==> config.mk <==
export PLATFORM = ihp-sg13g2
export DESIGN_NAME = serial_adder
export DESIGN_NICKNAME = d
export VERILOG_FILES = /design/src/rtl/serial_adder_pkg.sv /design/src/rtl/serial_adder_digit_adder.sv /design/src/rtl/serial_adder.sv
export SDC_FILE = /design/constraint.sdc
export NUM_CORES = 1
export LEC_CHECK = 0
export BUFFER_PORTS_ARGS = -buffer_cell sg13g2_buf_2
export CAP_MARGIN = 20
export CORE_MARGIN = 25
export CORE_UTILIZATION = 41
export DETAILED_ROUTE_END_ITERATION = 6
export PLACE_DENSITY = 0.69
export REMOVE_ABC_BUFFERS = 1
export SLEW_MARGIN = 20
export SYNTH_ARGS = -nofsm -noshare
export SYNTH_HDL_FRONTEND = slang
export SYNTH_SLANG_ARGS = --single-unit
==> constraint.sdc <==
create_clock -name clk -period 8 [get_ports clk]
set_input_delay 0.4 -clock clk [delete_from_list [all_inputs] [get_ports clk]]
set_output_delay 0.4 -clock clk [all_outputs]
set_load 0.01 [all_outputs]
==> src/rtl/serial_adder_pkg.sv <==
// rtl/serial_adder_pkg.sv - shared FSM encodings and counter-width helper for serial_adder
package serial_adder_pkg;

  typedef enum logic [1:0] {
    ST_IDLE = 2'd0,
    ST_RUN  = 2'd1,
    ST_DONE = 2'd2
  } state_t;

  function automatic int clog2(input int n);
    int r;
    r = 0;
    for (int v = n - 1; v > 0; v = v >> 1) r++;
    return r;
  endfunction

endpackage

==> src/rtl/serial_adder_digit_adder.sv <==
// rtl/serial_adder_digit_adder.sv - combinational DIGIT-bit ripple adder slice
// Exposes the carry into the slice MSB so the top can derive signed overflow.
module digit_adder #(
  parameter int DIGIT = 4
) (
  input  logic [DIGIT-1:0] i_a,
  input  logic [DIGIT-1:0] i_b,
  input  logic             i_cin,
  output logic [DIGIT-1:0] o_sum,
  output logic             o_cout,
  output logic             o_cmsb
);

  logic [DIGIT:0] w_c;

  assign w_c[0] = i_cin;

  for (genvar g = 0; g < DIGIT; g++) begin : g_fa
    assign o_sum[g]  = i_a[g] ^ i_b[g] ^ w_c[g];
    assign w_c[g+1]  = (i_a[g] & i_b[g]) | (w_c[g] & (i_a[g] ^ i_b[g]));
  end

  assign o_cout = w_c[DIGIT];
  assign o_cmsb = w_c[DIGIT-1];

endmodule

==> src/rtl/serial_adder.sv <==
// rtl/serial_adder.sv - digit-serial adder, DIGIT bits per clock, LSB digit first
// Optional subtract support via SERIAL_ADDER_SUB_EN (adds the sub port).
module serial_adder
  import serial_adder_pkg::*;
#(
  parameter int WIDTH = 32,
  parameter int DIGIT = 4
) (
  input  logic             clk,
  input  logic             rst,
  input  logic             start,
  input  logic [WIDTH-1:0] in_1,
  input  logic [WIDTH-1:0] in_2,
  input  logic             c_in,
`ifdef SERIAL_ADDER_SUB_EN
  input  logic             sub,
`endif
  output logic             busy,
  output logic             done,
  output logic [WIDTH-1:0] sum,
  output logic             c_out,
  output logic             overflow
);

  localparam int N     = WIDTH / DIGIT;
  localparam int CNT_W = (N > 1) ? clog2(N) : 1;
  localparam logic [CNT_W-1:0] LAST = CNT_W'(N - 1);

  state_t           r_state;
  state_t           w_next;
  logic             w_accept;
  logic [CNT_W-1:0] r_cnt;
  logic [WIDTH-1:0] r_a;
  logic [WIDTH-1:0] r_b;
  logic [WIDTH-1:0] r_acc;
  logic             r_carry;
  logic [WIDTH-1:0] r_sum;
  logic             r_c_out;
  logic             r_overflow;

  logic [DIGIT-1:0]       w_dsum;
  logic                   w_dcout;
  logic                   w_dcmsb;
  logic [WIDTH+DIGIT-1:0] w_shift;
  logic [WIDTH-1:0]       w_acc_next;
  logic [WIDTH-1:0]       w_b_load;
  logic                   w_c_load;

  assign w_accept = start && (r_state == ST_IDLE || r_state == ST_DONE);

  always_ff @(posedge clk or posedge rst) begin
    if (rst) r_state <= ST_IDLE;
    else     r_state <= w_next;
  end

  always_comb begin
    w_next = r_state;
    case (r_state)
      ST_IDLE: if (start) w_next = ST_RUN;
      ST_RUN:  if (r_cnt == LAST) w_next = ST_DONE;
      ST_DONE: w_next = start ? ST_RUN : ST_IDLE;
      default: w_next = ST_IDLE;
    endcase
  end

  always_comb begin
    busy = (r_state == ST_RUN);
    done = (r_state == ST_DONE);
  end

`ifdef SERIAL_ADDER_SUB_EN
  // Subtract as A + ~B + 1; the forced carry replaces c_in.
  assign w_b_load = sub ? ~in_2 : in_2;
  assign w_c_load = sub ? 1'b1 : c_in;
`else
  assign w_b_load = in_2;
  assign w_c_load = c_in;
`endif

  digit_adder #(.DIGIT(DIGIT)) u_digit (
    .i_a    (r_a[DIGIT-1:0]),
    .i_b    (r_b[DIGIT-1:0]),
    .i_cin  (r_carry),
    .o_sum  (w_dsum),
    .o_cout (w_dcout),
    .o_cmsb (w_dcmsb)
  );

  // New digit enters at the top; after N shifts digit 0 lands at the LSB.
  assign w_shift    = {w_dsum, r_acc};
  assign w_acc_next = w_shift[WIDTH+DIGIT-1:DIGIT];

  always_ff @(posedge clk or posedge rst) begin
    if (rst) begin
      r_cnt      <= '0;
      r_a        <= '0;
      r_b        <= '0;
      r_acc      <= '0;
      r_carry    <= 1'b0;
      r_sum      <= '0;
      r_c_out    <= 1'b0;
      r_overflow <= 1'b0;
    end else if (w_accept) begin
      r_cnt   <= '0;
      r_a     <= in_1;
      r_b     <= w_b_load;
      r_acc   <= '0;
      r_carry <= w_c_load;
    end else if (r_state == ST_RUN) begin
      r_cnt   <= r_cnt + CNT_W'(1);
      r_a     <= r_a >> DIGIT;
      r_b     <= r_b >> DIGIT;
      r_acc   <= w_acc_next;
      r_carry <= w_dcout;
      if (r_cnt == LAST) begin
        r_sum      <= w_acc_next;
        r_c_out    <= w_dcout;
        r_overflow <= w_dcout ^ w_dcmsb;
      end
    end
  end

  assign sum      = r_sum;
  assign c_out    = r_c_out;
  assign overflow = r_overflow;

endmodule
==> ihp-sg13g2_excerpts/config.mk <==
# From ihp-sg13g2/config.mk (excerpt)
# The design's config.mk overrides what is set with ?=.
export DONT_USE_CELLS += \
sg13g2_lgcp_1 \
sg13g2_sighold \
sg13g2_slgcp_1 \
sg13g2_dfrbp_2
export IO_PLACER_V ?= Metal2
export IO_PLACER_H ?= Metal3
export CORE_MARGIN ?= 17.5
export PLACE_DENSITY ?= 0.65
export MIN_ROUTING_LAYER    ?= Metal2
export MAX_ROUTING_LAYER    ?= Metal5
==> ihp-sg13g2_excerpts/tech.lef <==
# From ihp-sg13g2/lef/sg13g2_tech.lef (excerpt)
LAYER Metal2
  TYPE ROUTING ;
  DIRECTION VERTICAL ;
  PITCH 0.48 ;
  WIDTH 0.20 ;
END Metal2
LAYER Metal3
  TYPE ROUTING ;
  DIRECTION HORIZONTAL ;
  PITCH 0.42 ;
  WIDTH 0.20 ;
END Metal3
LAYER Metal4
  TYPE ROUTING ;
  DIRECTION VERTICAL ;
  PITCH 0.48 ;
  WIDTH 0.20 ;
END Metal4
LAYER Metal5
  TYPE ROUTING ;
  DIRECTION HORIZONTAL ;
  PITCH 0.42 ;
  WIDTH 0.20 ;
END Metal5
# From ihp-sg13g2/lef/sg13g2_stdcell.lef (excerpt)
SITE CoreSite
  CLASS CORE ;
  SIZE 0.48 BY 3.78 ;
END CoreSite
==> ihp-sg13g2_excerpts/setRC.tcl <==
# From ihp-sg13g2/setRC.tcl (excerpt)
# kohm/um and pF/um, for estimates until the routed wires are extracted.
set_layer_rc -layer Metal2 -resistance 2.53519E-03 -capacitance 1.69121E-04
set_layer_rc -layer Metal3 -resistance 1.54329E-03 -capacitance 1.82832E-04
set_layer_rc -layer Metal4 -resistance 6.31424E-04 -capacitance 1.66454E-04
set_layer_rc -layer Metal5 -resistance 6.84051E-04 -capacitance 8.57431E-05
set_wire_rc -signal -resistance 2.07259E-03 -capacitance 1.73072E-04
set_wire_rc -clock -resistance 2.48603E-03 -capacitance 1.44812E-04
==> ihp-sg13g2_excerpts/cells.lib <==
/* Parts of the Liberty data used for synthesis and timing (excerpt, values as in the source). It
   holds, for a selection of cell families, the type with the most total area after synthesis (run
   1). Some cells of the worst setup path after layout (run 1) are included. Delay tables are given
   for some arcs of that path, cut to the rows and columns near its slews and loads. Of an arc's
   conditions, only those that set its delay on the path are kept. The other tables are samples, cut
   to their first index points. Everything else is left out. */
/* ihp-sg13g2/lib/sg13g2_stdcell_typ_1p20V_25C.lib */
library (sg13g2_stdcell_typ_1p20V_25C) {
  delay_model : table_lookup;
  capacitive_load_unit (1,pf);
  leakage_power_unit : "1pW";
  time_unit : "1ns";
  voltage_unit : "1V";
  input_threshold_pct_fall : 50;
  input_threshold_pct_rise : 50;
  nom_temperature : 25;
  nom_voltage : 1.2;
  output_threshold_pct_fall : 50;
  output_threshold_pct_rise : 50;
  slew_lower_threshold_pct_fall : 20;
  slew_lower_threshold_pct_rise : 20;
  slew_upper_threshold_pct_fall : 80;
  slew_upper_threshold_pct_rise : 80;
  operating_conditions (sg13g2_stdcell_typ_1p20V_25C) {
    process : 1;
    temperature : 25;
    voltage : 1.2;
  }
  power_lut_template (POWER_7x7ds1) {
    variable_1 : input_transition_time;
    variable_2 : total_output_net_capacitance;
  }
  lu_table_template (TIMING_DELAY_7x7ds1) {
    variable_1 : input_net_transition;
    variable_2 : total_output_net_capacitance;
  }
  power_lut_template (passive_POWER_7x1ds1) {
    variable_1 : input_transition_time;
  }
  cell (sg13g2_a22oi_1) {
    area : 10.8486;
    cell_leakage_power : 138.865;
    pin (Y) {
      direction : "output";
      function : "!((A1*A2)+(B1*B2))";
      internal_power () {
        related_pin : "B2";
        rise_power (POWER_7x7ds1) {
          index_1 ("0.0186, 0.0966");
          index_2 ("0.001, 0.0234");
          values ( \
            "0.00281697, 0.00308297", \
            "0.0025287, 0.00283682" \
          );
        }
      }
    }
    pin (A1) {
      direction : "input";
      capacitance : 0.00310361;
      rise_capacitance : 0.00308057;
      fall_capacitance : 0.00312665;
    }
    pin (A2) {
      direction : "input";
      capacitance : 0.00309569;
      rise_capacitance : 0.00314706;
      fall_capacitance : 0.00304433;
    }
    pin (B1) {
      direction : "input";
      capacitance : 0.00303787;
      rise_capacitance : 0.00317505;
      fall_capacitance : 0.0029007;
    }
    pin (B2) {
      direction : "input";
      capacitance : 0.00301539;
      rise_capacitance : 0.00307879;
      fall_capacitance : 0.002952;
    }
  }
  cell (sg13g2_dfrbpq_1) {
    area : 48.9888;
    cell_leakage_power : 510.516;
    pin (Q) {
      direction : "output";
      function : "IQ";
      timing () {
        related_pin : "CLK";
        timing_sense : non_unate;
        timing_type : rising_edge;
        cell_rise (TIMING_DELAY_7x7ds1) {
          index_1 ("0.0186, 0.0966");
          index_2 ("0.001, 0.0234");
          values ( \
            "0.156312, 0.221556", \
            "0.193883, 0.259702" \
          );
        }
      }
    }
    pin (CLK) {
      direction : "input";
      capacitance : 0.00276968;
      rise_capacitance : 0.00296935;
      fall_capacitance : 0.00253673;
      internal_power () {
        rise_power (passive_POWER_7x1ds1) {
          index_1 ("0.0186, 0.0966, 0.174");
          values ( \
            "0.0110468, 0.0106605, 0.0106869" \
          );
        }
      }
    }
    pin (D) {
      direction : "input";
      capacitance : 0.00141962;
      rise_capacitance : 0.00140953;
      fall_capacitance : 0.00142972;
    }
    pin (RESET_B) {
      direction : "input";
      capacitance : 0.00508666;
      rise_capacitance : 0.00509659;
      fall_capacitance : 0.00507838;
    }
    ff (IQ,IQN) {
      clear : "RESET_B'";
      clocked_on : "CLK";
      next_state : "D";
    }
  }
  cell (sg13g2_inv_4) {
    area : 10.8864;
    pin (Y) {
      direction : "output";
      function : "!(A)";
      timing () {
        related_pin : "A";
        timing_sense : negative_unate;
        timing_type : combinational;
        cell_rise (TIMING_DELAY_7x7ds1) {
          index_1 ("0.3294, 0.6408, 1.263");
          index_2 ("0.001, 0.0936");
          values ( \
            "0.0459545, 0.212193", \
            "0.0547583, 0.287164", \
            "0.0626853, 0.384039" \
          );
        }
      }
    }
    pin (A) {
      direction : "input";
      capacitance : 0.0112211;
      rise_capacitance : 0.0114223;
      fall_capacitance : 0.0110198;
    }
  }
  cell (sg13g2_mux2_1) {
    area : 18.144;
    pin (X) {
      direction : "output";
      function : "(!S*A0)+(S*A1)";
      timing () {
        related_pin : "S";
        timing_sense : negative_unate;
        timing_type : combinational;
        when : "(A0 * !A1)";
        cell_fall (TIMING_DELAY_7x7ds1) {
          index_1 ("0.174, 0.3294");
          index_2 ("0.001, 0.0234");
          values ( \
            "0.193266, 0.259153", \
            "0.223782, 0.289763" \
          );
        }
      }
    }
    pin (A0) {
      direction : "input";
      capacitance : 0.00278055;
      rise_capacitance : 0.00282301;
      fall_capacitance : 0.00273808;
    }
    pin (A1) {
      direction : "input";
      capacitance : 0.00288461;
      rise_capacitance : 0.0029269;
      fall_capacitance : 0.00284232;
    }
    pin (S) {
      direction : "input";
      capacitance : 0.00505031;
      rise_capacitance : 0.00509659;
      fall_capacitance : 0.00500403;
    }
  }
  cell (sg13g2_nand2_1) {
    area : 7.2576;
    cell_leakage_power : 81.2456;
    pin (Y) {
      direction : "output";
      function : "!(A*B)";
    }
    pin (A) {
      direction : "input";
      capacitance : 0.00288593;
      rise_capacitance : 0.00292764;
      fall_capacitance : 0.00284422;
    }
    pin (B) {
      direction : "input";
      capacitance : 0.00297812;
      rise_capacitance : 0.00309603;
      fall_capacitance : 0.0028602;
    }
  }
  cell (sg13g2_nand4_1) {
    area : 10.8864;
    pin (Y) {
      direction : "output";
      function : "!(A*B*C*D)";
      timing () {
        related_pin : "D";
        timing_sense : negative_unate;
        timing_type : combinational;
        cell_fall (TIMING_DELAY_7x7ds1) {
          index_1 ("0.0186, 0.0966, 0.174, 0.3294");
          index_2 ("0.039, 0.0648, 0.108");
          values ( \
            "0.383439, 0.585524, 0.924268", \
            "0.412895, 0.615797, 0.954387", \
            "0.436884, 0.639755, 0.978807", \
            "0.480567, 0.684932, 1.02435" \
          );
        }
      }
    }
    pin (A) {
      direction : "input";
      capacitance : 0.00287103;
      rise_capacitance : 0.00290247;
      fall_capacitance : 0.00283958;
    }
    pin (B) {
      direction : "input";
      capacitance : 0.00301034;
      rise_capacitance : 0.00310698;
      fall_capacitance : 0.00291369;
    }
    pin (C) {
      direction : "input";
      capacitance : 0.00302907;
      rise_capacitance : 0.00313842;
      fall_capacitance : 0.00291972;
    }
    pin (D) {
      direction : "input";
      capacitance : 0.00299934;
      rise_capacitance : 0.00312127;
      fall_capacitance : 0.00287742;
    }
  }
}
# --- Yosys cells after proc, flatten, opt, wreduce, memory -nomap -nowiden ---
# Cells that the tools add are included.
# Widths: inputs -> output; s select.
totals:
  reg_bits: 136
  out_inout_bits: 36
  elab_cells: 57
classes:
  n_addsub: 1
  n_eq_ne: 5
  muxes: 14
  bitwise_logic: 22
  reduce_logical: 6
ops:
  columns: ["op", "count"]
  rows:
  - ["$mux 32", 6]
  - ["$xor 1x1->1", 9]
  - ["$and 1x1->1", 8]
  - ["$mux 3", 2]
  - ["$pmux 2 s3", 1]
  - ["$mux 2", 2]
  - ["$or 1x1->1", 4]
  - ["$add 3x1->3 const B", 1]
  - ["$eq 3x3->1 const B", 1]
  - ["$mux 1", 3]
  - ["$reduce_and 3->1", 1]
  - ["$eq 2x1->1 const B", 1]
  - ["$eq 2x2->1 const B", 1]
  - ["$logic_not 2->1", 1]
  - ["$ne 2x1->1 const B", 1]
  - ["$ne 2x2->1 const B", 1]
  - ["$reduce_and 2->1", 1]
  - ["$reduce_bool 2->1", 1]
  - ["$logic_and 1x1->1", 1]
  - ["$logic_or 1x1->1", 1]
  - ["$not 1->1", 1]

# --- Logic depth before layout (Yosys ltp) ---
# Gate-level depths: netlist (run 1).
logic_depth:
  word_depth: 11
  mapped_depth: 9
  mapped_depth_nobuf: 7

# --- Cells and area by module ---
# A second synthesis (run 1) with hierarchy kept.
unflattened:
  hier_cells: 515
  hier_area_um2: 10508.6
modules_own_cells:
  columns: ["module", "instances", "cells_each", "area_per_inst_um2"]
  rows:
  - ["serial_adder", 1, 484, 10178.4]
  - ["digit_adder", 1, 31, 330.1]

# --- Worst setup path before layout (run 1) ---
# No wires, ideal clock.
synth_timing:
  path_type: "input -> register"
  start: "in start"
  end: "reg r_cnt[0]"
  t_arrival_ns: 0.950
  required_time_ns: 7.882
  path_slack_ns: 6.932
  path_stages: 6
  path_buffers: 3
  cell_sequence: "nor2b_1 buf_2 nor2_1 buf_2 buf_2 mux2_1"
synth_between:
  elab_chain_len: 2
  elab_cells_between_ends: 3
  classes_between: "mux (1); reduce/logical (2)"
synth_lines:
  columns: ["element", "line", "rtl"]
  rows:
  - ["start: declaration", "serial_adder.sv:11", "input logic start,"]
  - ["$logic_and 1x1->1 (*)", "serial_adder.sv:49", "assign w_accept = start && (r_state == ST_IDLE || r_state == ST_DONE);"]
  - ["$mux 3 or $reduce_bool 2->1 (tied branches)", null, null]
  - ["end signal: assignment", "serial_adder.sv:110", "r_cnt <= r_cnt + CNT_W'(1);"]
  - ["end: declaration", "serial_adder.sv:32", "logic [CNT_W-1:0] r_cnt;"]
# Mark *: on every way between the ends. The rest lies on a longest branch, timed or not.
# A chain may end at the register's enable or synchronous reset.

# --- Worst setup path in the final report (run 1) ---
layout_timing:
  start: "reg r_state[0]"
  end: "reg r_sum[8] (netlist: sum[8])"
layout_between:
  elab_chain_len: 5
  elab_cells_between_ends: 7
  classes_between: "eq/ne (2); bitwise (1); reduce/logical (4)"
layout_lines:
  columns: ["element", "line", "rtl"]
  rows:
  - ["start: declaration", "serial_adder.sv:29", "state_t r_state;"]
  - ["start signal: assignment", "serial_adder.sv:53", "else r_state <= w_next;"]
  - ["$eq 2x2->1 or $logic_not 2->1 (tied branches)", "serial_adder.sv:49", null]
  - ["$logic_or 1x1->1", "serial_adder.sv:49", null]
  - ["$logic_and 1x1->1", "serial_adder.sv:49", null]
  - ["$not 1->1 (no source line)", null, null]
  - ["$reduce_and 3->1 (no source line) (*)", null, null]
  - ["end signal: assignment", "serial_adder.sv:116", "r_sum <= w_acc_next;"]
  - ["end: declaration", "serial_adder.sv:37", "logic [WIDTH-1:0] r_sum;"]
# Marks and branches as above.

# --- Cells and area after synthesis (run 1), for the excerpt's cell types ---
synth_cell_usage:
  columns: ["cell_type", "count", "area_um2"]
  rows:
  - ["dfrbpq_1", 132, 6466.5]
  - ["a22oi_1", 88, 954.7]
  - ["nand2_1", 122, 885.4]
  - ["mux2_1", 30, 544.3]
  - ["nand4_1", 6, 65.3]
  - ["inv_4", 1, 10.9]
  - ["other types (22)", 127, 1135.8]
  - ["total", 506, 10063.0]

# --- Cell delays on the worst setup path of the routed design (run 1) ---
# With extracted wires. A load is pins plus wire; the timer also models wire resistance, so a delay can differ from the table's value at that load.
layout_path_start:
  path_type: "register -> register"
  launch_clock_arrival_ns: 0.3602
layout_path_arcs:
  columns: ["cell_type", "pins", "edge_in_out", "input_wire_delay_ns", "in_slew_ns", "load_cap_pF", "arc_delay_ns", "out_arrival_ns"]
  rows:
  - ["dfrbpq_1", "CLK -> Q", "rise -> rise", 0.0000, 0.0225, 0.0109, 0.1871, 0.5473]
  - ["inv_1", "A -> Y", "rise -> fall", 0.0001, 0.0536, 0.0102, 0.0550, 0.6024]
  - ["nor2_2", "A -> Y", "fall -> rise", 0.0000, 0.0429, 0.0286, 0.1309, 0.7333]
  - ["nand4_1", "D -> Y", "rise -> fall", 0.0004, 0.1331, 0.0443, 0.4656, 1.1992]
  - ["inv_4", "A -> Y", "fall -> rise", 0.0007, 0.4996, 0.0291, 0.1119, 1.3119]
  - ["buf_1", "A -> X", "rise -> rise", 0.0001, 0.1022, 0.0214, 0.1446, 1.4566]
  - ["buf_1", "A -> X", "rise -> rise", 0.0002, 0.0948, 0.0342, 0.1783, 1.6350]
  - ["buf_1", "A -> X", "rise -> rise", 0.0005, 0.1451, 0.0468, 0.2277, 1.8632]
  - ["mux2_1", "S -> X", "rise -> fall", 0.0008, 0.1958, 0.0047, 0.2083, 2.0724]
layout_capture:
  t_arrival_ns: 2.0724
  required_time_ns: 8.2435
  path_slack_ns: 6.1711

==> results of run 1 <==
## critical path, cell delays in order, from the launching register on
cell	delay, ns
dfrbpq_1	0.19
inv_1	0.05
nor2_2	0.13
nand4_1	0.47
inv_4	0.11
buf_1	0.14
buf_1	0.18
buf_1	0.23
mux2_1	0.21
## registers in the layout (all words and copies together) (netlist names)
signal and flops:
r_cnt 3, r_acc 28, overflow 1, r_carry 1, sum 32, r_b 32
r_a 32, r_state 2, c_out 1
## Yosys cell counts (all sizes together)
master | number | area share, %
a21o | 6 | 0.76
a21oi | 5 | 0.50
a221oi | 1 | 0.14
a22oi | 88 | 9.5
and2 | 1 | 0.090
and3 | 2 | 0.25
buf | 37 | 3.7
dfrbpq | 132 | 64
inv | 38 | 2.1
mux2 | 30 | 5.4
nand2 | 122 | 8.8
nand2b | 2 | 0.18
nand3 | 9 | 0.81
nand3b | 1 | 0.13
nand4 | 6 | 0.65
nor2 | 7 | 0.54
nor2b | 3 | 0.27
o21ai | 6 | 0.54
or2 | 1 | 0.090
xnor2 | 3 | 0.43
xor2 | 6 | 0.87
## metal layers
| metal | share of wire (%) | GRT usage [%] | vias to the layer above |
|---|---|---|---|
| Metal1 | - | - | 2213 |
| Metal2 | 49 | 14.0 | 1887 |
| Metal3 | 49 | 10.6 | 77 |
| Metal4 | 1.7 | 0.0104 | 0 |
| Metal5 | 0 | 0 | - |
## power breakdown
part           total [W]  internal (W)  switching, W
Clock           0.000829      0.000593      0.000235
Sequential       0.00141       0.00129      0.000114
Combinational   0.000538      0.000243      0.000296
Total            0.00277       0.00213      0.000645
## metrics by stage
step	hold WS, ns	power, W
after floorplan	0.267	0.00175
after global placement	0.275	0.00193
after detailed placement	0.280	0.00195
after CTS	0.205	0.00279
after global routing	0.203	0.00291
final	0.225	0.00277
## final timing paths
path	startpoint	endpoint	slack (ns)	depth (start not counted)
max	r_state[0]$_DFFE_PP0P_	sum[8]$_DFFE_PP0P_	6.17	8
min in group asynchronous	rst	r_a[20]$_DFFE_PP0P_	0.36	2
min	in_1[12]	r_a[12]$_DFFE_PP0P_	0.23	3
max in group asynchronous	rst	sum[31]$_DFFE_PP0P_	6.55	7
min reg2reg	r_b[4]$_DFFE_PP0P_	r_b[4]$_DFFE_PP0P_	0.28	2
max reg2reg	r_state[0]$_DFFE_PP0P_	sum[8]$_DFFE_PP0P_	6.17	8
## kinds of logic after synthesis
group	after synthesis
AOI/OAI and AO/OA	106
xor gates and xnor gates	9
buffers and inverters	75
DFF	132
muxes	30
and+or+nand+nor	154
## area by class of cell
type	instances	area (µm²)	area share, %
Clock buffer	49	1500	11.9
Sequential cell	132	6470	51.2
Inverter	38	212	1.68
Multi-Input combinational cell	299	3020	23.9
Clock inverter	4	21.8	0.172
Timing Repair Buffer	169	1410	11.2
==> out/metrics.yaml, run 1 <==
run_status:
  outcome: "finished, violations left"
  violations: "max-fanout violations"
cts:
  tritoncts: "built"
  cts_buffers: 49
  cts_hold_buf: 0
  clkSlewWorstSetupHoldPaths_ns: 0.02
  cts.sinks: 132
  root_buffer: "buf_8"
  h-tree-depth: 5
  clk_latency_ns: 0.37
  post_cts.repair.setup_buffers: 0
  ctsResizeCount: 0
  cts_buffer_depth: 3
placement:
  port_buffers: 103
  dpl.cell_count: 638
  dpl.hpwl_mm: 14.5
  finalWeightedCongestion: 0.556
  pre_cts_slack_ns: 6.16
  place_area_um2: 11100
final_layout:
  areaGrowthSynthToFinish_pct: 25.5
  final_util_pct: 52.3
  num-fill-cells: 1318
  stdcell_area_um2: 12600
  fin_nets: 757
  drive_gt1_share_pct: 22.6
  final_cell_mix: "dfrbpq_1, nand2_1, buf_2, a22oi_1, buf_1"
  layout_commonest_cell: "dfrbpq_1"
  diodes: 0
  instances_no_fill: 691
detailed_routing:
  routedWlPerCell_um: 27.5
  wl_metal4_um: 320
  vias_per_cell: 6.04
  dr.pass1.iters: 4
  via_count: 4177
  dr_wl_metal3_mm: 9.33
  wl_metal2_mm: 9.32
  drc: 0
  antenna_left: 0
  wirelength_mm: 19.0
  drt_iter0_drc: 166
timing:
  finClkSkew_ns: 0.00524
  max_freq_ghz: 0.547
  fin_crit_sh_pct: 22.9
  min_period_ns: 1.83
  tns_ns: 0
  worstMarginPinSlew_ns: 0.500
  hold_viol: 0
  slew_headroom_pct: 80.1
  rsz0062_at_grt: "false"
  final_max_slew_viol_count: 0
  drv_fanout: 1
  setup_slack_ns: 6.17
  setup_violations: 0
worst_setup_path:
  path_max_fanout: 8
  critPathCaptureType: "flop"
  required_ns: 8.24
  arrival_ns: 2.07
  crit_path_start_kind: "flop"
  path_class: "reg2reg"
pwr:
  leakage_nw: 816
  vdd_drop_max_uv: 3180
  power.density_nw_per_um2: 220
yosys:
  ys_seq_elements: 132
  synth_cells: 506
  synth_xor_area_share_pct: 1.30
  synth-simple-area-share_pct: 11.8
  synth_comb_area_leader: "simple AND/OR/NAND/NOR gates"
  synth-seq-area-share_pct: 64.3
  synth-compound-area-share_pct: 11.4
  synth.avg_cell_area_um2: 19.9
  yosysUniqueCellTypes: 28
  syn-cell-area_um2: 10100
  yosysWarnings: 1
  synthMuxAreaShare_pct: 5.41
grt:
  grt_pass1_wl_mm: 29.7
  grt_pass1_vias: 4557
  grt_overflow: 0
  track_usage_pct: 6.08
  grt_antenna_before_repair: 0
  grt_max_degree: 17
floorplan:
  fp.coreArea_um2: 24200
  dieWidth_um: 207
  num_tap_cells: 0
  start_util_pct: 41.6
  num_rows: 41
  dieArea_um2: 42700
  die-height_um: 207
  io_pins: 104
flow_run:
  cap_viol_max_count: 0
min_path:
  hold_path_class: "in2reg"
Power figures use the tool's default switching activity.
==> inputs of run 2 (changes only) <==
==> constraint.sdc (replaced) <==
create_clock -name clk -period 1.79 [get_ports clk]
set_input_delay 0.0895 -clock clk [delete_from_list [all_inputs] [get_ports clk]]
set_output_delay 0.0895 -clock clk [all_outputs]
set_load 0.01 [all_outputs]
==> out/metrics.yaml, run 2 (synthesis results as in run 1) <==
cts:
  cts.sinks: 132
  cts_hold_buf: 65
  root_buffer: "buf_8"
  cts_buffers: 49
  clk_latency_ns: 0.37
  ctsResizeCount: 0
  post_cts.repair.setup_buffers: 0
  cts_buffer_depth: 3
  tritoncts: "built"
  clkSlewWorstSetupHoldPaths_ns: 0.03
  h-tree-depth: 5
floorplan:
  fp.coreArea_um2: 24200
  num_rows: 41
  die-height_um: 207
  start_util_pct: 41.6
  num_tap_cells: 0
  dieArea_um2: 42700
  dieWidth_um: 207
  io_pins: 104
detailed_routing:
  drc: 0
  via_count: 4457
  vias_per_cell: 5.86
  top_layer_used: "Metal4"
  wl_metal4_um: 329
  wirelength_mm: 20.8
  antenna_left: 0
  dr_wl_metal3_mm: 9.50
  routedWlPerCell_um: 27.3
  dr.pass1.iters: 6
  wl_metal2_mm: 11.0
  drt_iter0_drc: 164
run_status:
  violations: "max-fanout violations"
  outcome: "finished, violations left"
timing:
  slew_headroom_pct: 86.2
  worstMarginPinSlew_ns: 0.346
  tns_ns: 0
  fin_crit_sh_pct: 82.5
  min_period_ns: 1.48
  final_max_slew_viol_count: 0
  rsz0062_at_grt: "false"
  setup_violations: 0
  hold_viol: 0
  drv_fanout: 1
  finClkSkew_ns: 0.00850
  max_freq_ghz: 0.677
placement:
  dpl.cell_count: 643
  port_buffers: 103
  dpl.hpwl_mm: 14.7
  finalWeightedCongestion: 0.556
  place_area_um2: 11200
final_layout:
  instances_no_fill: 761
  areaGrowthSynthToFinish_pct: 36.5
  layout_commonest_cell: "dfrbpq_1"
  final_cell_mix: "dfrbpq_1, nand2_1, buf_2, a22oi_1, buf_1"
  drive_gt1_share_pct: 21.0
  stdcell_area_um2: 13700
  fin_nets: 827
  diodes: 0
pwr:
  vdd_drop_max_uv: 13600
  power_w: 0.0125
  leakage_nw: 770
  power.density_nw_per_um2: 911
worst_setup_path:
  cpMaxStageDelayCell: "nor2_1"
  path_class: "reg2reg"
  arrival_ns: 1.72
  required_ns: 2.04
  crit_path_start_kind: "flop"
  critPathCaptureType: "flop"
  cp_cell_sequence: "inv_1 -> nor2_2 -> buf_1 -> nor2_1 -> buf_2 -> buf_1 -> a22oi_1 -> inv_1"
  critical-path-max-stage-delay_ns: 0.31
  path_max_fanout: 8
grt:
  grt_pass1_vias: 4787
  grt_max_degree: 17
  track_usage_pct: 6.65
  grt_overflow: 0
  grt_pass1_wl_mm: 32.4
  grt_antenna_before_repair: 0
min_path:
  hold_path_class: "in2reg"
flow_run:
  cap_viol_max_count: 0
run 2: changes by cell type in the layout (fill, tap and decap cells not counted), sizes merged:
cell / change
dlygate4sd3: +65
buf: +5
run 2: critical path: cells and delay by family (launching register included):
family,cells,cell delay (ns)
buf+inv,5,0.68
simple gates,2,0.39
flops,1,0.19
compound gates,1,0.11
run 2: power breakdown:
| group | total [W] | internal (W) | switching, W |
|---|---|---|---|
| Combinational | 0.00253 | 0.00117 | 0.00136 |
| Sequential | 0.00628 | 0.00578 | 0.000500 |
| Clock | 0.00371 | 0.00265 | 0.00106 |
| Total | 0.0125 | 0.00960 | 0.00292 |
run 2: routing by layer:
layer | global-route usage [%] | vias up
Metal1 | - | 2364
Metal2 | 16.2 | 2015
Metal3 | 10.9 | 78
Metal4 | 0.0833 | 0
Metal5 | 0 | -
run 2: through the flow:
step	util, %	setup slack (ns)	hold slack [ns]
final	56.8	0.313	0.0382
after floorplan	-	-1.70	0.212
after global placement	46.1	0.421	0.275
after global routing	56.8	0.148	0.0304
after CTS	56.8	0.290	0.0282
after detailed placement	46.1	0.300	0.276
run 2: worst paths after layout:
| path | start | cells past startpoint | to | slack (ns) |
|---|---|---|---|---|
| setup / recovery | r_state[0]$_DFFE_PP0P_ | 8 | r_b[29]$_DFFE_PP0P_ | 0.31 |
| hold / removal | start | 3 | r_acc[30]$_DFFE_PP0P_ | 0.04 |
| setup reg to reg | r_state[0]$_DFFE_PP0P_ | 8 | r_b[29]$_DFFE_PP0P_ | 0.31 |
| hold reg to reg | sum[29]$_DFFE_PP0P_ | 2 | sum[29]$_DFFE_PP0P_ | 0.28 |
| max in group asynchronous | rst | 4 | r_b[3]$_DFFE_PP0P_ | 1.13 |
| min in group asynchronous | rst | 2 | r_a[5]$_DFFE_PP0P_ | 0.12 |
run 2: area by class of cell:
type | instances | area (µm²)
Fill cell | 1239 | 10400
Clock inverter | 4 | 21.8
Clock buffer | 49 | 1500
Timing Repair Buffer | 239 | 2520
Sequential cell | 132 | 6470
Multi-Input combinational cell | 299 | 3020
Inverter | 38 | 212
==> inputs of run 3 (changes only) <==
--- a/config.mk
+++ b/config.mk
@@ -5,6 +5,7 @@
 export SDC_FILE = /design/constraint.sdc
 export NUM_CORES = 1
 export LEC_CHECK = 0
+export ABC_AREA = 1
 export BUFFER_PORTS_ARGS = -buffer_cell sg13g2_buf_2
 export CAP_MARGIN = 20
 export CORE_MARGIN = 25
==> constraint.sdc (replaced) <==
create_clock -name clk -period 1.4 [get_ports clk]
set_input_delay 0.07 -clock clk [delete_from_list [all_inputs] [get_ports clk]]
set_output_delay 0.07 -clock clk [all_outputs]
set_load 0.01 [all_outputs]
==> out/metrics.yaml, run 3 <==
cts:
  h-tree-depth: 5
  cts_buffers: 49
  root_buffer: "buf_8"
  clkSlewWorstSetupHoldPaths_ns: 0.02
  tritoncts: "built"
  clk_latency_ns: 0.37
  cts.sinks: 132
  cts_buffer_depth: 3
pwr:
  vdd_drop_max_uv: 19000
  power.density_nw_per_um2: 1180
  leakage_nw: 723
detailed_routing:
  vias_per_cell: 6.03
  routedWlPerCell_um: 27.6
  dr.pass1.iters: 5
  dr_wl_metal3_mm: 10.0
  wl_metal4_um: 687
  wl_metal2_mm: 11.4
  drc: 0
  antenna_left: 0
  wirelength_mm: 22.1
  drt_iter0_drc: 319
  via_count: 4825
final_layout:
  num-fill-cells: 1151
  diodes: 0
  layout_commonest_cell: "dfrbpq_1"
  areaGrowthSynthToFinish_pct: 39.7
  drive_gt1_share_pct: 21.5
  final_cell_mix: "dfrbpq_1, o21ai_1, buf_2, nand2_1, inv_1"
  fin_nets: 866
  instances_no_fill: 800
  multiInputGateArea_um2: 2670
  seq_area_um2: 6470
yosys:
  yosys-top-cells-area: "dfrbpq_1, o21ai_1, a22oi_1, nand2_1, inv_1"
  ys_seq_elements: 132
  syn-cell-area_um2: 9820
  ys.flop_type: "dfrbpq_1"
  yosysMostFrequentCell: "dfrbpq_1"
  synth.avg_cell_area_um2: 18.5
  synth_commonest_cells: "dfrbpq_1, o21ai_1, nand2_1, inv_1, a22oi_1"
  yosys.area.top_type_share_pct: 65.9
  synth_cells: 531
  yosysWarnings: 1
  synth-seq-area-share_pct: 65.9
  yosysUniqueCellTypes: 21
  yosys.area.top_type: "dfrbpq_1"
placement:
  dpl.hpwl_mm: 15.3
  finalWeightedCongestion: 0.554
  port_buffers: 103
  dpl.cell_count: 680
worst_setup_path:
  cp_common_cell: "buf_2"
  timing.rr.start: "r_state[0]$_DFFE_PP0P_"
  required_ns: 1.33
  rr_endpoint: "r_b[28]$_DFFE_PP0P_"
  cp_cell_sequence: "inv_1 -> nor2_2 -> buf_4 -> buf_2 -> buf_2 -> buf_2"
  crit_path_start_kind: "flop"
  path_class: "reg2out"
  critPathCaptureType: "output port"
  crit_family: "buffers and inverters"
  cpMaxStageDelayCell: "dfrbpq_1"
  crit_buf_inv: 5
  path_max_fanout: 8
  arrival_ns: 1.22
  critical-path-max-stage-delay_ns: 0.18
  rrSetupSlack_ns: 0.12
  reg2reg_depth: 8
run_status:
  outcome: "finished, violations left"
  violations: "max-fanout violations"
timing:
  min_period_ns: 1.29
  fin_crit_sh_pct: 92.4
  max_freq_ghz: 0.773
  worstMarginPinSlew_ns: 0.246
  tns_ns: 0
  finClkSkew_ns: 0.0129
  setup_violations: 0
  rsz0062_at_grt: "false"
  slew_headroom_pct: 90.2
  final_max_slew_viol_count: 0
  hold_viol: 0
  drv_fanout: 1
flow_run:
  cap_viol_max_count: 0
floorplan:
  num_rows: 40
  dieArea_um2: 41900
  io_pins: 104
  die-height_um: 205
  fp.coreArea_um2: 23300
  num_tap_cells: 0
  dieWidth_um: 205
  start_util_pct: 42.1
grt:
  grt_pass1_wl_mm: 34.0
  grt_max_degree: 17
  grt_overflow: 0
  track_usage_pct: 7.04
  grt_antenna_before_repair: 0
  grt_pass1_vias: 4943
min_path:
  hold_path_class: "in2async"
[run 3: worst max-delay path by stage]
stage | cells past startpoint | to | startpoint | slack, ns
global route | 8 | r_b[28]$_DFFE_PP0P_ | r_state[0]$_DFFE_PP0P_ | 0.01
CTS | 6 | busy | r_state[0]$_DFFE_PP0P_ | 0.007
global placement | 8 | overflow$_DFFE_PP0P_ | r_state[0]$_DFFE_PP0P_ | 0.27
finish | 6 | busy | r_state[0]$_DFFE_PP0P_ | 0.11
floorplan | 7 | r_cnt[1]$_DFFE_PP0P_ | r_state[0]$_DFFE_PP0P_ | -1.22
detailed placement | 8 | overflow$_DFFE_PP0P_ | r_state[0]$_DFFE_PP0P_ | 0.21
[run 3: cell type report]
class                           count  share of cell area [%]
Inverter                           74                    2.99
Clock inverter                      4                   0.159
Timing Repair Buffer              248                    19.3
Clock buffer                       49                    11.0
Multi-Input combinational cell    293                    19.4
Sequential cell                   132                    47.1
[run 3: logic make-up (layout without fill, tap and decap cells)]
logic type                Yosys count  in the layout  synth area share [%]
AOI/OAI and AO/OA                 181            181                  17.8
xor gates and xnor gates            4              4                 0.592
buffers and inverters             106            375                  6.99
DFF                               132            132                  65.9
muxes                               4              4                 0.739
and+or+nand+nor                   104            104                  8.00
[run 3: per-stage QoR]
step           power [W]  area [µm²]  hold slack, ns  setup WS (ns)  util, %
5_1_grt           0.0169       13700          0.0145        0.00968     58.9
2_1_floorplan    0.00985        9540           0.180          -1.22        -
3_3_place_gp      0.0111       11100           0.248          0.265     47.6
4_1_cts           0.0162       13700          0.0123        0.00747     58.8
3_5_place_dp      0.0113       11100           0.252          0.214     47.6
6_report          0.0162       13700          0.0207          0.106     58.9
[run 3: what timing repair did]
| action | in CTS | in global routing |
|---|---|---|
| hold endpoints to repair | 66 | 0 |
| hold buffers | 66 | 0 |
| setup endpoints to repair | 1 | 1 |
| cloned | 0 | 0 |
| setup buffers | 0 | 1 |
| gates resized for setup | 1 | 2 |
| pin swaps | 0 | 1 |
[run 3: routing by layer]
layer / vias up / track usage (%) / part of all wire (%)
Metal2: 2274 / 17.3 / 51
Metal5: - / 0 / 0.036
Metal3: 119 / 11.4 / 45
Metal1: 2428 / - / -
Metal4: 4 / 0.0525 / 3.1
[run 3: power by group]
part / internal [W] / total, W / switching [W]
clock network: 0.00339 / 0.00477 / 0.00138
registers: 0.00743 / 0.00794 / 0.000511
logic: 0.00134 / 0.00345 / 0.00210
total: 0.0122 / 0.0162 / 0.00399
[run 3: worst register-to-register path, delay by kind of cell, from the launching register on]
| family | cells | stage delay, ns |
|---|---|---|
| buf+inv | 4 | 0.56 |
| compound gates | 1 | 0.08 |
| flops | 1 | 0.17 |
| simple gates | 3 | 0.32 |
